File: src/rtl/traffic_controller_if.sv
`default_nettype none
// ---------------------------------------------------------------------------
// traffic_controller_if : sensor/time-base inputs and lamp outputs of the
//                         intersection controller.   Rev 1.0
// ---------------------------------------------------------------------------
interface traffic_controller_if;
   logic       tick;
   logic       ped_req;
   logic       ew_sensor;
   logic [2:0] ns_lamp;
   logic [2:0] ew_lamp;
   logic       walk;
   logic [2:0] phase;

   modport master (
      output tick, ped_req, ew_sensor,
      input  ns_lamp, ew_lamp, walk, phase
   );

   modport slave (
      input  tick, ped_req, ew_sensor,
      output ns_lamp, ew_lamp, walk, phase
   );
endinterface
`default_nettype wire

File: src/rtl/traffic_controller.sv
`default_nettype none
// ---------------------------------------------------------------------------
// traffic_controller : two-road intersection sequencer with pedestrian walk
//                      phase and east-west demand detection.   Rev 1.0
// ---------------------------------------------------------------------------
module traffic_controller #(
   parameter int GREEN_TICKS  = 30,
   parameter int YELLOW_TICKS = 4,
   parameter int ALLRED_TICKS = 2,
   parameter int WALK_TICKS   = 10
) (
   input  wire logic            clkin,
   input  wire logic            rst_n,
   traffic_controller_if.slave  bus
);

   localparam logic [2:0] S_NS_GREEN  = 3'd0;
   localparam logic [2:0] S_NS_YELLOW = 3'd1;
   localparam logic [2:0] S_RED1      = 3'd2;
   localparam logic [2:0] S_WALK      = 3'd3;
   localparam logic [2:0] S_EW_GREEN  = 3'd4;
   localparam logic [2:0] S_EW_YELLOW = 3'd5;
   localparam logic [2:0] S_RED2      = 3'd6;

   localparam logic [7:0] C_GREEN_M1  = 8'(GREEN_TICKS - 1);
   localparam logic [7:0] C_YELLOW_M1 = 8'(YELLOW_TICKS - 1);
   localparam logic [7:0] C_ALLRED_M1 = 8'(ALLRED_TICKS - 1);
   localparam logic [7:0] C_WALK_M1   = 8'(WALK_TICKS - 1);

   localparam logic [2:0] C_RED    = 3'b100;
   localparam logic [2:0] C_YELLOW = 3'b010;
   localparam logic [2:0] C_GREEN  = 3'b001;

   logic [2:0] state_q, state_d;
   logic [7:0] timer_q, timer_d;
   logic       ped_pending_q, ped_pending_d;
   logic       car_pending_q, car_pending_d;

   function automatic logic [7:0] load_value(input logic [2:0] s);
      case (s)
         S_NS_GREEN, S_EW_GREEN:   load_value = C_GREEN_M1;
         S_NS_YELLOW, S_EW_YELLOW: load_value = C_YELLOW_M1;
         S_WALK:                   load_value = C_WALK_M1;
         default:                  load_value = C_ALLRED_M1;
      endcase
   endfunction

   always_ff @(posedge clkin or negedge rst_n) begin
      if (!rst_n) begin
         state_q       <= S_RED2;
         timer_q       <= C_ALLRED_M1;
         ped_pending_q <= 1'b0;
         car_pending_q <= 1'b0;
      end else begin
         state_q       <= state_d;
         timer_q       <= timer_d;
         ped_pending_q <= ped_pending_d;
         car_pending_q <= car_pending_d;
      end
   end

   always_comb begin
      logic expired;
      state_d = state_q;
      timer_d = timer_q;
      expired = bus.tick && (timer_q == 8'd0);
      if (bus.tick && (timer_q != 8'd0)) begin
         timer_d = timer_q - 8'd1;
      end
      if (expired) begin
         case (state_q)
            // Without demand, NS_GREEN parks at timer 0 and retries every tick.
            S_NS_GREEN:  if (car_pending_q || ped_pending_q) state_d = S_NS_YELLOW;
            S_NS_YELLOW: state_d = S_RED1;
            S_RED1:      state_d = ped_pending_q ? S_WALK : S_EW_GREEN;
            S_WALK:      state_d = S_EW_GREEN;
            S_EW_GREEN:  state_d = S_EW_YELLOW;
            S_EW_YELLOW: state_d = S_RED2;
            S_RED2:      state_d = S_NS_GREEN;
            default:     state_d = S_RED2;
         endcase
      end
      if (state_d != state_q) begin
         timer_d = load_value(state_d);
      end

      ped_pending_d = ped_pending_q;
      if (bus.ped_req && (state_q != S_WALK)) ped_pending_d = 1'b1;
      if ((state_d == S_WALK) && (state_q != S_WALK)) ped_pending_d = 1'b0;

      car_pending_d = car_pending_q;
      if (bus.ew_sensor) car_pending_d = 1'b1;
      if ((state_d == S_EW_GREEN) && (state_q != S_EW_GREEN)) car_pending_d = 1'b0;
   end

   always_comb begin
      bus.ns_lamp = C_RED;
      bus.ew_lamp = C_RED;
      bus.walk    = 1'b0;
      bus.phase   = state_q;
      case (state_q)
         S_NS_GREEN:  bus.ns_lamp = C_GREEN;
         S_NS_YELLOW: bus.ns_lamp = C_YELLOW;
         S_EW_GREEN:  bus.ew_lamp = C_GREEN;
         S_EW_YELLOW: bus.ew_lamp = C_YELLOW;
         S_WALK:      bus.walk    = 1'b1;
         default:     bus.walk    = 1'b0;
      endcase
   end

endmodule
`default_nettype wire
File: src/flat_wrapper.sv
// flat-port wrapper written by rule: the top's interface ports become plain ports
module traffic_controller_flat 
#(
   parameter int GREEN_TICKS  = 30,
   parameter int YELLOW_TICKS = 4,
   parameter int ALLRED_TICKS = 2,
   parameter int WALK_TICKS   = 10
)
  (clkin, rst_n, bus_tick, bus_ped_req, bus_ew_sensor, bus_ns_lamp, bus_ew_lamp, bus_walk, bus_phase);
  traffic_controller_if bus_i ();
  input  wire logic clkin;
  input  wire logic rst_n;
  input wire logic [$bits(bus_i.tick)-1:0] bus_tick;
  input wire logic [$bits(bus_i.ped_req)-1:0] bus_ped_req;
  input wire logic [$bits(bus_i.ew_sensor)-1:0] bus_ew_sensor;
  output wire logic [$bits(bus_i.ns_lamp)-1:0] bus_ns_lamp;
  output wire logic [$bits(bus_i.ew_lamp)-1:0] bus_ew_lamp;
  output wire logic [$bits(bus_i.walk)-1:0] bus_walk;
  output wire logic [$bits(bus_i.phase)-1:0] bus_phase;
  assign bus_i.tick = bus_tick;
  assign bus_i.ped_req = bus_ped_req;
  assign bus_i.ew_sensor = bus_ew_sensor;
  assign bus_ns_lamp = bus_i.ns_lamp;
  assign bus_ew_lamp = bus_i.ew_lamp;
  assign bus_walk = bus_i.walk;
  assign bus_phase = bus_i.phase;
  traffic_controller #(.GREEN_TICKS(GREEN_TICKS), .YELLOW_TICKS(YELLOW_TICKS), .ALLRED_TICKS(ALLRED_TICKS), .WALK_TICKS(WALK_TICKS)) u_core (.clkin(clkin), .rst_n(rst_n), .bus(bus_i));
endmodule
File: config.mk
export PLATFORM = asap7
export DESIGN_NAME = traffic_controller_flat
export DESIGN_NICKNAME = d
export VERILOG_FILES = /design/src/rtl/traffic_controller_if.sv /design/src/rtl/traffic_controller.sv /design/src/flat_wrapper.sv
export SDC_FILE = /design/constraint.sdc
export NUM_CORES = 1
export LEC_CHECK = 0
export ABC_AREA = 1
export BUFFER_PORTS_ARGS = -buffer_cell BUFx4_ASAP7_75t_R
export CAP_MARGIN = 5
export CORE_ASPECT_RATIO = 1.4
export CORE_MARGIN = 1.5
export CORE_UTILIZATION = 61
export CORNER = WC
export CTS_CLUSTER_SIZE = 24
export DETAILED_ROUTE_END_ITERATION = 10
export PLACE_DENSITY_LB_ADDON = 0.1
export SYNTH_ARGS = -nofsm -noshare
export SYNTH_HDL_FRONTEND = slang
export SYNTH_SLANG_ARGS = --single-unit
File: constraint.sdc
# times in ps, capacitances in fF
create_clock -name clkin -period 680 [get_ports clkin]
set_input_delay 34 -clock clkin [delete_from_list [all_inputs] [get_ports clkin]]
set_output_delay 34 -clock clkin [all_outputs]
set_load 1 [all_outputs]
After elaboration in Yosys (flattened, before gate mapping)

Index checks and enable logic that the tools add are counted.

Register bits: 13
Output and inout port bits: 10
Word-level logic and storage cells: 47

Muxes and demuxes: 14
Equal/unequal tests: 13
Add/subtract/negate cells: 1
Reductions and logical operators: 15

Operators by type and width:

| cell                  | number |
|---|---|
| $pmux W3 S6           | 1 |
| $mux W8               | 2 |
| $eq A3 B3 Y1 const B  | 5 |
| $pmux W5 S3           | 1 |
| $pmux W3 S2           | 2 |
| $eq A3 B2 Y1 const B  | 3 |
| $mux W3               | 3 |
| $logic_not A8 Y1      | 1 |
| $reduce_bool A8 Y1    | 1 |
| $sub A8 B1 Y8 const B | 1 |
| $eq A3 B1 Y1 const B  | 2 |
| $logic_not A3 Y1      | 2 |
| $reduce_bool A2 Y1    | 3 |
| $logic_and A1 B1 Y1   | 5 |
| $mux W1               | 5 |
| $reduce_or A2 Y1      | 2 |
| $ne A3 B2 Y1 const B  | 1 |
| $ne A3 B3 Y1          | 1 |
| $ne A3 B3 Y1 const B  | 1 |
| $logic_or A1 B1 Y1    | 1 |

Depth between registers and ports, before layout

Gate-level depths: netlist (run 1).

Depth in word-level cells: 8
Mapped depth: 11
Depth with buffers taken out: 10

Worst setup path after synthesis (run 1)

No wires, ideal clock.

Kind: reg-to-reg
Start point: register u_core.timer_q[0]
End point: register u_core.timer_q[2]
Setup slack: 256.5 ps
Setup time: 36.9 ps
Stages on the path, launching flop included: 10
Path buffers: 0
Data arrival time: 386.6 ps
Required time: 643.1 ps
Cells stage by stage: DFFASRHQNx1 NAND2x2 NOR2x2 NAND2x1 OAI21x1 OAI21x1 INVx4 OAI21x1 NAND2x1 OAI21x1

Cells in the longest elaborated chain, start to end: 7
Elaborated cells on any way between the ends: 18

RTL lines:

| what                                 | RTL line                 | text |
|---|---|---|
| from (decl)                          | traffic_controller.sv:35 | `logic [7:0] timer_q, timer_d;` |
| from (signal assigned)               | traffic_controller.sv:56 | `timer_q <= timer_d;` |
| $logic_not A8 Y1 (*)                 | traffic_controller.sv:66 | `expired = bus.tick && (timer_q == 8'd0);` |
| $logic_and A1 B1 Y1 (*)              | traffic_controller.sv:66 |  |
| $mux W3 (*)                          | traffic_controller.sv:70 | `if (expired) begin` |
| named net u_core.state_d[0]          | traffic_controller.sv:34 | `logic [2:0] state_q, state_d;` |
| $eq A3 B1 Y1 (tied with other cells) | traffic_controller.sv:40 | `case (s)` |
| $reduce_or A2 Y1                     | traffic_controller.sv:40 |  |
| $pmux W5 S3                          | traffic_controller.sv:40 |  |
| $mux W8                              | traffic_controller.sv:83 | `if (state_d != state_q) begin` |

The timed path passes the listed nets; every way through them passes the cells marked *. The select of a mux whose other input is x is not followed.
A chain may end at the register's enable or synchronous reset.

Worst setup path in the final report (run 1)

Start point: register u_core.state_q[1], in the netlist u_core.bus.phase[1]
End point: register u_core.timer_q[2]

Cells in the longest elaborated chain, start to end: 7
Elaborated cells on any way between the ends: 20

RTL lines:

| what                                 | RTL line                 | text |
|---|---|---|
| from (decl)                          | traffic_controller.sv:34 |  |
| from (signal assigned)               | traffic_controller.sv:55 | `state_q <= state_d;` |
| $eq A3 B3 Y1 (tied with other cells) | traffic_controller.sv:71 | `case (state_q)` |
| $pmux W3 S6 (*)                      | traffic_controller.sv:71 |  |
| $mux W3 (*)                          | traffic_controller.sv:70 |  |
| named net u_core.state_d[0]          | traffic_controller.sv:34 |  |
| $eq A3 B1 Y1 (tied with other cells) | traffic_controller.sv:40 |  |
| $reduce_or A2 Y1                     | traffic_controller.sv:40 |  |
| $pmux W5 S3                          | traffic_controller.sv:40 |  |
| $mux W8                              | traffic_controller.sv:83 |  |

The timed path passes the listed nets; every way through them passes the cells marked *.

==> results of run 1 <==
==> stage by stage <==
step	util [%]	setup slack, ps	std cells	hold WS (ps)
final	78.2	204	169	8.06
after detailed placement	76.1	209	163	45.3
after global placement	76.1	218	163	44.8
after floorplan	-	256	112	-8.84
after global routing	78.2	185	169	7.87
after CTS	78.2	206	169	8.60
==> cells in the mapped netlist <==
cell type	n	area, um2
NAND2x1	17	1.49
OAI21x1	17	1.98
DFFASRHQNx1	13	4.93
INVx1	10	0.437
NOR2x1	8	0.700
AOI21x1	4	0.467
AND3x1	3	0.262
AO21x1	3	0.262
NAND2x2	3	0.437
AND2x2	2	0.175
BUFx12f	2	0.525
INVx2	2	0.117
INVx4	2	0.175
NOR2x2	2	0.292
XNOR2x2	2	0.321
XOR2x2	2	0.321
AND5x1	1	0.117
BUFx6f	1	0.146
NAND3x2	1	0.292
NOR3x1	1	0.160
OA21x2	1	0.102
OA22x2	1	0.146
OR3x1	1	0.0875
TIEHIx1	1	0.0437
==> worst max-delay path: stages (launching register included) <==
cell and delay (ps):
DFFASRHQNx1 158, INVx4 36, NAND2x1 31, NOR2x1 34, NOR2x1 22, NAND2x1 17
OAI21x1 50, INVx4 21, OAI21x1 28, NAND2x1 28, OAI21x1 22
==> logic make-up (layout without fill, tap and decap cells) <==
group / Yosys count / in the layout
DFF: 13 / 13
buffers and inverters: 17 / 34
and+or+nand+nor: 39 / 39
other: 1 / 13
AOI/OAI and AO/OA: 26 / 26
xor gates and xnor gates: 4 / 4
==> power breakdown <==
group	switching [uW]	internal, uW
combinational	9.38	10.5
sequential	5.21	22.3
clock	5.70	4.64
total	20.3	37.5
==> per-layer routing <==
metal | vias up | GRT usage, %
M7 | - | 0
M6 | 0 | 0
M5 | 0 | 1.87
M4 | 11 | 1.83
M3 | 43 | 11.5
M2 | 502 | 9.00
M1 | 361 | -
==> layout make-up <==
type / instances / area, um2 / share of cell area, %
clock buffer: 4 / 0.292 / 1.73
multi-input combinational: 69 / 7.61 / 45.1
inverter: 14 / 0.729 / 4.32
sequential: 13 / 4.93 / 29.2
tap: 40 / 1.17 / 6.91
tie: 13 / 0.569 / 3.37
timing repair buffer: 16 / 1.57 / 9.33
==> timing repair <==
| item | in CTS | in global routing |
|---|---|---|
| endpoints found under the hold margin | 13 | 0 |
| setup endpoints to repair | 0 | 0 |
| hold buffers | 2 | 0 |
==> state kept, by name (all words and copies together), names as in the netlist <==
name / count
u_core.car_pending_q: 1
u_core.ped_pending_q: 1
u_core.timer_q: 8
u_core.bus.phase: 3
==> worst max-delay path by stage <==
stage / startpoint / to / slack, ps / cells past startpoint
global route: u_core.bus.phase[1] / u_core.timer_q[2] / 185 / 10
finish: u_core.bus.phase[1] / u_core.timer_q[2] / 204 / 10
global placement: u_core.bus.phase[1] / u_core.timer_q[2] / 218 / 10
CTS: u_core.bus.phase[1] / u_core.timer_q[2] / 206 / 10
floorplan: u_core.timer_q[0] / u_core.timer_q[2] / 256 / 9
detailed placement: u_core.bus.phase[1] / u_core.timer_q[2] / 209 / 10
==> placed cells by master (no fill, tap or decap) <==
| master | n |
|---|---|
| AND5x1 | 1 |
| TIEHIx1 | 13 |
| NAND2x2 | 3 |
| NAND2x1 | 17 |
| AO21x1 | 3 |
| BUFx2 | 6 |
| XNOR2x2 | 2 |
| BUFx4 | 14 |
| OAI21x1 | 17 |
| OA21x2 | 1 |
| XOR2x2 | 2 |
| OA22x2 | 1 |
| AOI21x1 | 4 |
| INVx2 | 2 |
| NAND3x2 | 1 |
| NOR2x1 | 8 |
| NOR2x2 | 2 |
| AND2x2 | 2 |
| NOR3x1 | 1 |
| OR3x1 | 1 |
| INVx4 | 2 |
| INVx1 | 10 |
| AND3x1 | 3 |
| DFFASRHQNx1 | 13 |
==> results.toml, run 1 <==
[logic_synthesis]
seq_area_frac_synth_pct = 35.2
synth.distinct_cells = 24
syn_area_um2 = 14.0
ys_ff_latch = 13
synth-xor-area-share_pct = 4.59
synth_adder_area_share_pct = 0
avgSynthCellArea_um2 = 0.140
synth_simple_gate_area_share_pct = 28.7
synth_comb_area_leader = "simple AND/OR/NAND/NOR gates"
synth_compound_area_share_pct = 21.2
yosys_warnings = 1
syn_inst = 100

[drt]
first_pass_iters = 2
wl_m3_um = 128
viasPerCell = 5.43
wl_m4_um = 14
ant_nets = 0
drt_iter0_markers = 9
drc_errors = 0
wl_per_cell_um = 1.35
wl_m2_um = 75
top_layer = "M5"
vias = 917
wirelength_um = 228

[floorplan]
core_um2 = 21.6
chipWidth_um = 7.05
die_h_um = 8.66
fp.dieArea_um2 = 61.0
ioPinCount = 15
rows = 20
start_util_pct = 64.8

[global_routing]
grt_overflow = 0
grt_pass1_vias = 915
track_usage_pct = 5.02
grt_max_degree = 14
grt_pass1_wl_um = 399

[clock_tree]
htreeDepth = 1
cts_buffers = 3
clockRootBuffer = "BUFx2"
clk_pin_slew_worst_paths_ps = 39
clk_latency_ps = 62
cts_buffer_depth = 2
cts_resized = 0
postCtsSetupRepairBufs = 0
cts_sinks = 13
cts_tree = "built"

[placement]
dpl_cell_area_um2 = 16.4
dp.final_hpwl_um = 195
place_congestion = 0.506
io_buffers = 14

[sta]
tightest_slew_ps = 166
hold_viol_final = 0
setup_tns_ps = 0
period_needed_ps = 476
clock.fmax_mhz = 2100
maxSlewViolCount = 0
setup_violations = 0
rsz0062_at_grt = "false"
skew_ps = 5.84
max-slew-margin-rel_pct = 48.3
period_share_pct = 69.9

[setup_path]
reg2reg_depth = 10
reg2reg_from = "u_core.bus.phase[1]"
start_kind = "flop"
required_ps = 714
r2r_slack_ps = 204
cp-end-kind = "flop"
worst-setup-path-type = "flop to flop"
rr_endpoint = "u_core.timer_q[2]"
crit_fanout = 8
crit_arrival_ps = 510

[run]
max_cap_viol_count = 0

[power_and_ir_drop]
p_per_area_nw_per_um2 = 3440
leakage_uw = 0.197
power_uw = 58.0
peakVddDrop_mv = 1.01

[outcome]
outcome = "finished, final reports clean"

[finish]
n_antenna_cell = 0
syn2layout_area_growth_pct = 20.6
drive_above_1_share_pct = 29.5
stdcell_area_um2 = 16.9
num-fill-cells = 119
num-nets-final = 135

[min_path]
worstHoldStart = "bus_ped_req"
hold_path_class = "input port to flop"
holdPathEnd = "u_core.ped_pending_q"
whs_path_depth = 3
(Power assumes the default switching activity.)
==> inputs of run 2 (changes only) <==
Settings changed: CORE_UTILIZATION 61 to 51.
Clock period 680 ps to 400 ps, I/O delays scaled along.
==> run 2 against run 1 <==
Effect of this change:
- setup slack got worse by 200 ps
- cell count rose by 25%
- non-clock buffer count rose by 38
==> results.toml, run 2 (synthesized netlist as in run 1, its figures left out) <==
[outcome]
outcome = "finished, final reports clean"

[finish]
drive_above_1_share_pct = 49.1
num-fill-cells = 131
final_cell_mix = "BUFx2, OAI21x1, NAND2x1, BUFx4"
num-nets-final = 173
syn2layout_area_growth_pct = 46.2
largest_register_ffs = 8
multiInputGateArea_um2 = 7.86
n_antenna_cell = 0
regMostFlops = "u_core.timer_q"
finalNonFillerCells = 211
final_common_cell = "BUFx2"
seq_area_um2 = 4.93

[global_routing]
grt_pass1_wl_um = 453
grt_max_degree = 14
grt_pass1_vias = 1010
grt_overflow = 0
track_usage_pct = 4.94

[setup_path]
crit_fanout = 8
worst-setup-path-type = "flop to flop"
cp-end-kind = "flop"
required_ps = 436
start_kind = "flop"
crit_arrival_ps = 432

[sta]
skew_ps = 4.89
max-slew-margin-rel_pct = 68.7
period_needed_ps = 396
hold_viol_final = 0
setup_tns_ps = 0
period_share_pct = 98.9
rsz0062_at_grt = "true"
tightest_slew_ps = 100
maxSlewViolCount = 0
setup_violations = 0
clock.fmax_mhz = 2530

[drt]
ant_nets = 0
wl_per_cell_um = 1.31
vias = 1073
wl_m2_um = 90
drt_iter0_markers = 3
wl_m3_um = 160
first_pass_iters = 2
viasPerCell = 5.09
wirelength_um = 276
wl_m4_um = 21
drc_errors = 0

[clock_tree]
cts_buffer_depth = 2
cts_tree = "built"
clockRootBuffer = "BUFx2"
cts_sinks = 13
clk_pin_slew_worst_paths_ps = 38
clk_latency_ps = 61
htreeDepth = 1
cts_buffers = 3

[power_and_ir_drop]
clkPwrFrac_pct = 16.3
peakVddDrop_mv = 2.30
p_per_area_nw_per_um2 = 5320
p_sw_share_pct = 34.1
power_switching_uw = 37.0
power_uw = 109
leakage_uw = 0.284
p_comb_share_pct = 43.1
pwr-share-seq_pct = 40.6
intPower_uw = 71.4

[floorplan]
ioPinCount = 15
rows = 22
chipWidth_um = 7.43
die_h_um = 9.20
core_um2 = 26.0
start_util_pct = 53.8
fp.dieArea_um2 = 68.3

[placement]
io_buffers = 14
dp_cells = 192
dp.final_hpwl_um = 223
place_congestion = 0.491

[min_path]
hold_path_class = "input port to asynchronous set/reset pin"

[run]
max_cap_viol_count = 0
-- run 2: metal layers --
metal	global-route usage [%]	part of all wire, %
M7	0	0
M6	0	0
M5	1.36	1.4
M4	1.76	7.6
M3	11.2	58
M2	9.36	33
-- run 2: timing repair --
item                       4_1_cts  5_1_grt
pin swaps                        4       10
hold buffers                     3        1
setup buffers                    2        9
gates resized for setup          2        6
setup endpoints to repair        8        8
hold endpoints to repair        14        1
-- run 2: final timing paths --
path	from	to	slack, ps	cells after the start
max in group asynchronous	rst_n	u_core.timer_q[0]	323	3
worst max-delay path	u_core.bus.phase[2]	u_core.timer_q[3]	4	9
worst min register to register	u_core.timer_q[7]	u_core.timer_q[7]	102	2
min in group clkin	bus_ped_req	u_core.ped_pending_q	21	4
worst min-delay path	rst_n	u_core.car_pending_q	12	3
worst max register to register	u_core.bus.phase[2]	u_core.timer_q[3]	4	9
-- run 2: power by group through the flow --
stage                     combinational, uW  clock [uW]  sequential (uW)
final                                  46.8        17.7             44.1
after global routing                   49.3        18.7             44.5
after CTS                              43.9        17.5             44.3
after detailed placement               41.7           0             45.3
after global placement                 41.2           0             45.3
after floorplan                        30.7           0             46.6
-- run 2: layout make-up --
class | instances | share of cell area, %
sequential | 13 | 24.1
inverter | 14 | 3.64
multi-input combinational | 69 | 38.4
tie | 13 | 2.78
tap | 44 | 6.28
clock buffer | 4 | 1.43
timing repair buffer | 54 | 23.3
-- run 2: critical path, stage by stage (launching register included) --
cell and delay (ps):
DFFASRHQNx1 101, BUFx6f 42, BUFx2 35, NAND2x1 23
AO21x1 36, BUFx2 32, OAI21x1 21, NOR3x1 35
NOR2x1 24, OAI21x1 20
-- run 2: through the flow --
stage / cell area (um2) / hold slack, ps / worst slack [ps] / utilization [%]
after floorplan: 14.6 / -22.8 / -1.15 / -
after detailed placement: 18.7 / 31.8 / -15.8 / 71.9
after CTS: 19.4 / 3.44 / -11.3 / 74.7
after global placement: 18.7 / 31.2 / -4.08 / 71.9
final: 20.4 / 12.1 / 4.41 / 78.7
after global routing: 20.4 / 12.1 / -9.14 / 78.7
==> inputs of run 3 (changes only) <==
Settings changed: REMOVE_ABC_BUFFERS from default to 1.
==> run 3 against run 2 <==
Effect of this change:
- the flow now finishes with violations (negative setup slack)
- cell count is 2.4% lower
- clock-buffer cell count stayed put
- final area is 3.1% lower
- sequential power hardly changed
- worst hold slack worse by 2.2 ps
- largest power group unchanged
- highest routed layer unchanged
- die area stayed put
- sequential cell count stayed put
- critical path depth stayed put
==> results.toml, run 3 (synthesized netlist as in run 1, its figures left out) <==
[outcome]
outcome = "finished with violations"
violations = "negative setup slack"

[finish]
drive_above_1_share_pct = 45.7
finalNonFillerCells = 206
n_antenna_cell = 0
largest_register_ffs = 8
num-nets-final = 168
num-fill-cells = 143
final_cell_mix = "BUFx2, OAI21x1, NAND2x1"
syn2layout_area_growth_pct = 41.6
final_common_cell = "BUFx2"
seq_area_um2 = 4.93
multiInputGateArea_um2 = 7.74
regMostFlops = "u_core.timer_q"
final_core_util_pct = 76.2

[sta]
maxSlewViolCount = 0
postLayoutSetupSlackWorst_ps = -3.96
rsz0062_at_grt = "true"
period_share_pct = 101
hold_slack_ps = 9.87
max-slew-margin-rel_pct = 69.6
clock.fmax_mhz = 2480
setup_tns_ps = -6.78
period_needed_ps = 404
setup_violations = 3
hold_viol_final = 0
skew_ps = 5.76
tightest_slew_ps = 97.2

[power_and_ir_drop]
p_comb_share_pct = 39.6
p_sw_share_pct = 33.0
intPower_uw = 75.9
clkPwrFrac_pct = 21.5
power_uw = 114
p_per_area_nw_per_um2 = 5740
power_switching_uw = 37.4
leakage_uw = 0.264
pwr-share-seq_pct = 38.9
peakVddDrop_mv = 2.43

[floorplan]
chipWidth_um = 7.43
rows = 22
fp.dieArea_um2 = 68.3
start_util_pct = 53.8
ioPinCount = 15
core_um2 = 26.0
die_h_um = 9.20

[setup_path]
worst-setup-path-type = "flop to flop"
crit_chain = "NAND2x1 -> NOR2x1 -> NOR2x1 -> NAND2x1 -> OAI21x1 -> INVx4 -> OAI21x1 -> NAND2x1 -> OAI21x1"
cp-end-kind = "flop"
cp_slowest_stage_delay_ps = 126
crit_fanout = 4
start_kind = "flop"
cp_top_family = "simple AND/OR/NAND/NOR gates"
critPathBufInv = 1
required_ps = 433
crit_arrival_ps = 437
worst_path_max_delay_cell = "DFFASRHQNx1"

[placement]
dp.final_hpwl_um = 206
io_buffers = 14
place_congestion = 0.490
dp_cells = 183

[global_routing]
track_usage_pct = 4.80
grt_pass1_wl_um = 438
grt_overflow = 0
grt_max_degree = 14
grt_pass1_vias = 1032

[drt]
drt_iter0_markers = 12
ant_nets = 0
vias = 1059
drc_errors = 0
wl_m4_um = 12
first_pass_iters = 2
wl_m3_um = 151
wl_per_cell_um = 1.24
wl_m2_um = 84
wirelength_um = 256
viasPerCell = 5.14

[clock_tree]
htreeDepth = 1
clockRootBuffer = "BUFx2"
cts_buffers = 3
cts_buffer_depth = 2
clk_pin_slew_worst_paths_ps = 41
cts_tree = "built"
cts_sinks = 13
clk_latency_ps = 63

[min_path]
hold_path_class = "input port to asynchronous set/reset pin"

[run]
max_cap_viol_count = 0
[run 3: final timing paths]
| check | slack (ps) | start | depth (start not counted) | end |
|---|---|---|---|---|
| max in group asynchronous | 325 | rst_n | 3 | u_core.bus.phase[1] |
| setup reg to reg | -4 | u_core.bus.phase[2] | 9 | u_core.timer_q[4] |
| min in group clkin | 21 | bus_ped_req | 4 | u_core.ped_pending_q |
| hold reg to reg | 104 | u_core.timer_q[7] | 2 | u_core.timer_q[7] |
| hold / removal | 10 | rst_n | 3 | u_core.timer_q[1] |
| setup / recovery | -4 | u_core.bus.phase[2] | 9 | u_core.timer_q[4] |
[run 3: power groups by stage]
stage	sequential [uW]	clock (uW)	combinational [uW]
floorplan	46.6	0	30.5
global placement	45.3	0	41.3
detailed placement	45.3	0	42.1
CTS	44.1	24.5	44.5
global route	44.6	25.3	46.8
finish	44.2	24.4	44.9
[run 3: tightest hold or removal path, cell delays in order]
cell and delay [ps]:
BUFx2 19, BUFx4 30, BUFx2 56
[run 3: metal layers]
| metal | vias to the layer above | track usage (%) | share of wire, % |
|---|---|---|---|
| M7 | - | 0 | 0 |
| M2 | 579 | 8.21 | 33 |
| M6 | 0 | 0 | 0 |
| M5 | 0 | 1.83 | 3.1 |
| M3 | 42 | 11.7 | 59 |
| M1 | 427 | - | - |
| M4 | 11 | 1.12 | 4.7 |
[run 3: final cells by class]
| cell class | instances | area share (%) |
|---|---|---|
| Clock buffer | 4 | 2.14 |
| Inverter | 14 | 3.76 |
| Multi-Input combinational cell | 69 | 39.1 |
| Sequential cell | 13 | 24.9 |
| Tap cell | 44 | 6.48 |
| Tie cell | 13 | 2.87 |
| Timing Repair Buffer | 49 | 20.8 |
[run 3: what timing repair did]
| item | CTS | global route |
|---|---|---|
| hold endpoints to repair | 14 | 1 |
| setup buffers | 12 | 3 |
| setup endpoints to repair | 8 | 7 |
| hold buffers | 3 | 1 |
| resized for setup | 3 | 2 |
| pin swaps | 6 | 3 |
[run 3: through the flow]
step	worst slack, ps	instance area, um2
floorplan	-48.0	13.8
global placement	-13.6	17.8
detailed placement	-15.2	17.8
CTS	-3.45	19.5
global route	-16.0	19.8
finish	-3.96	19.8
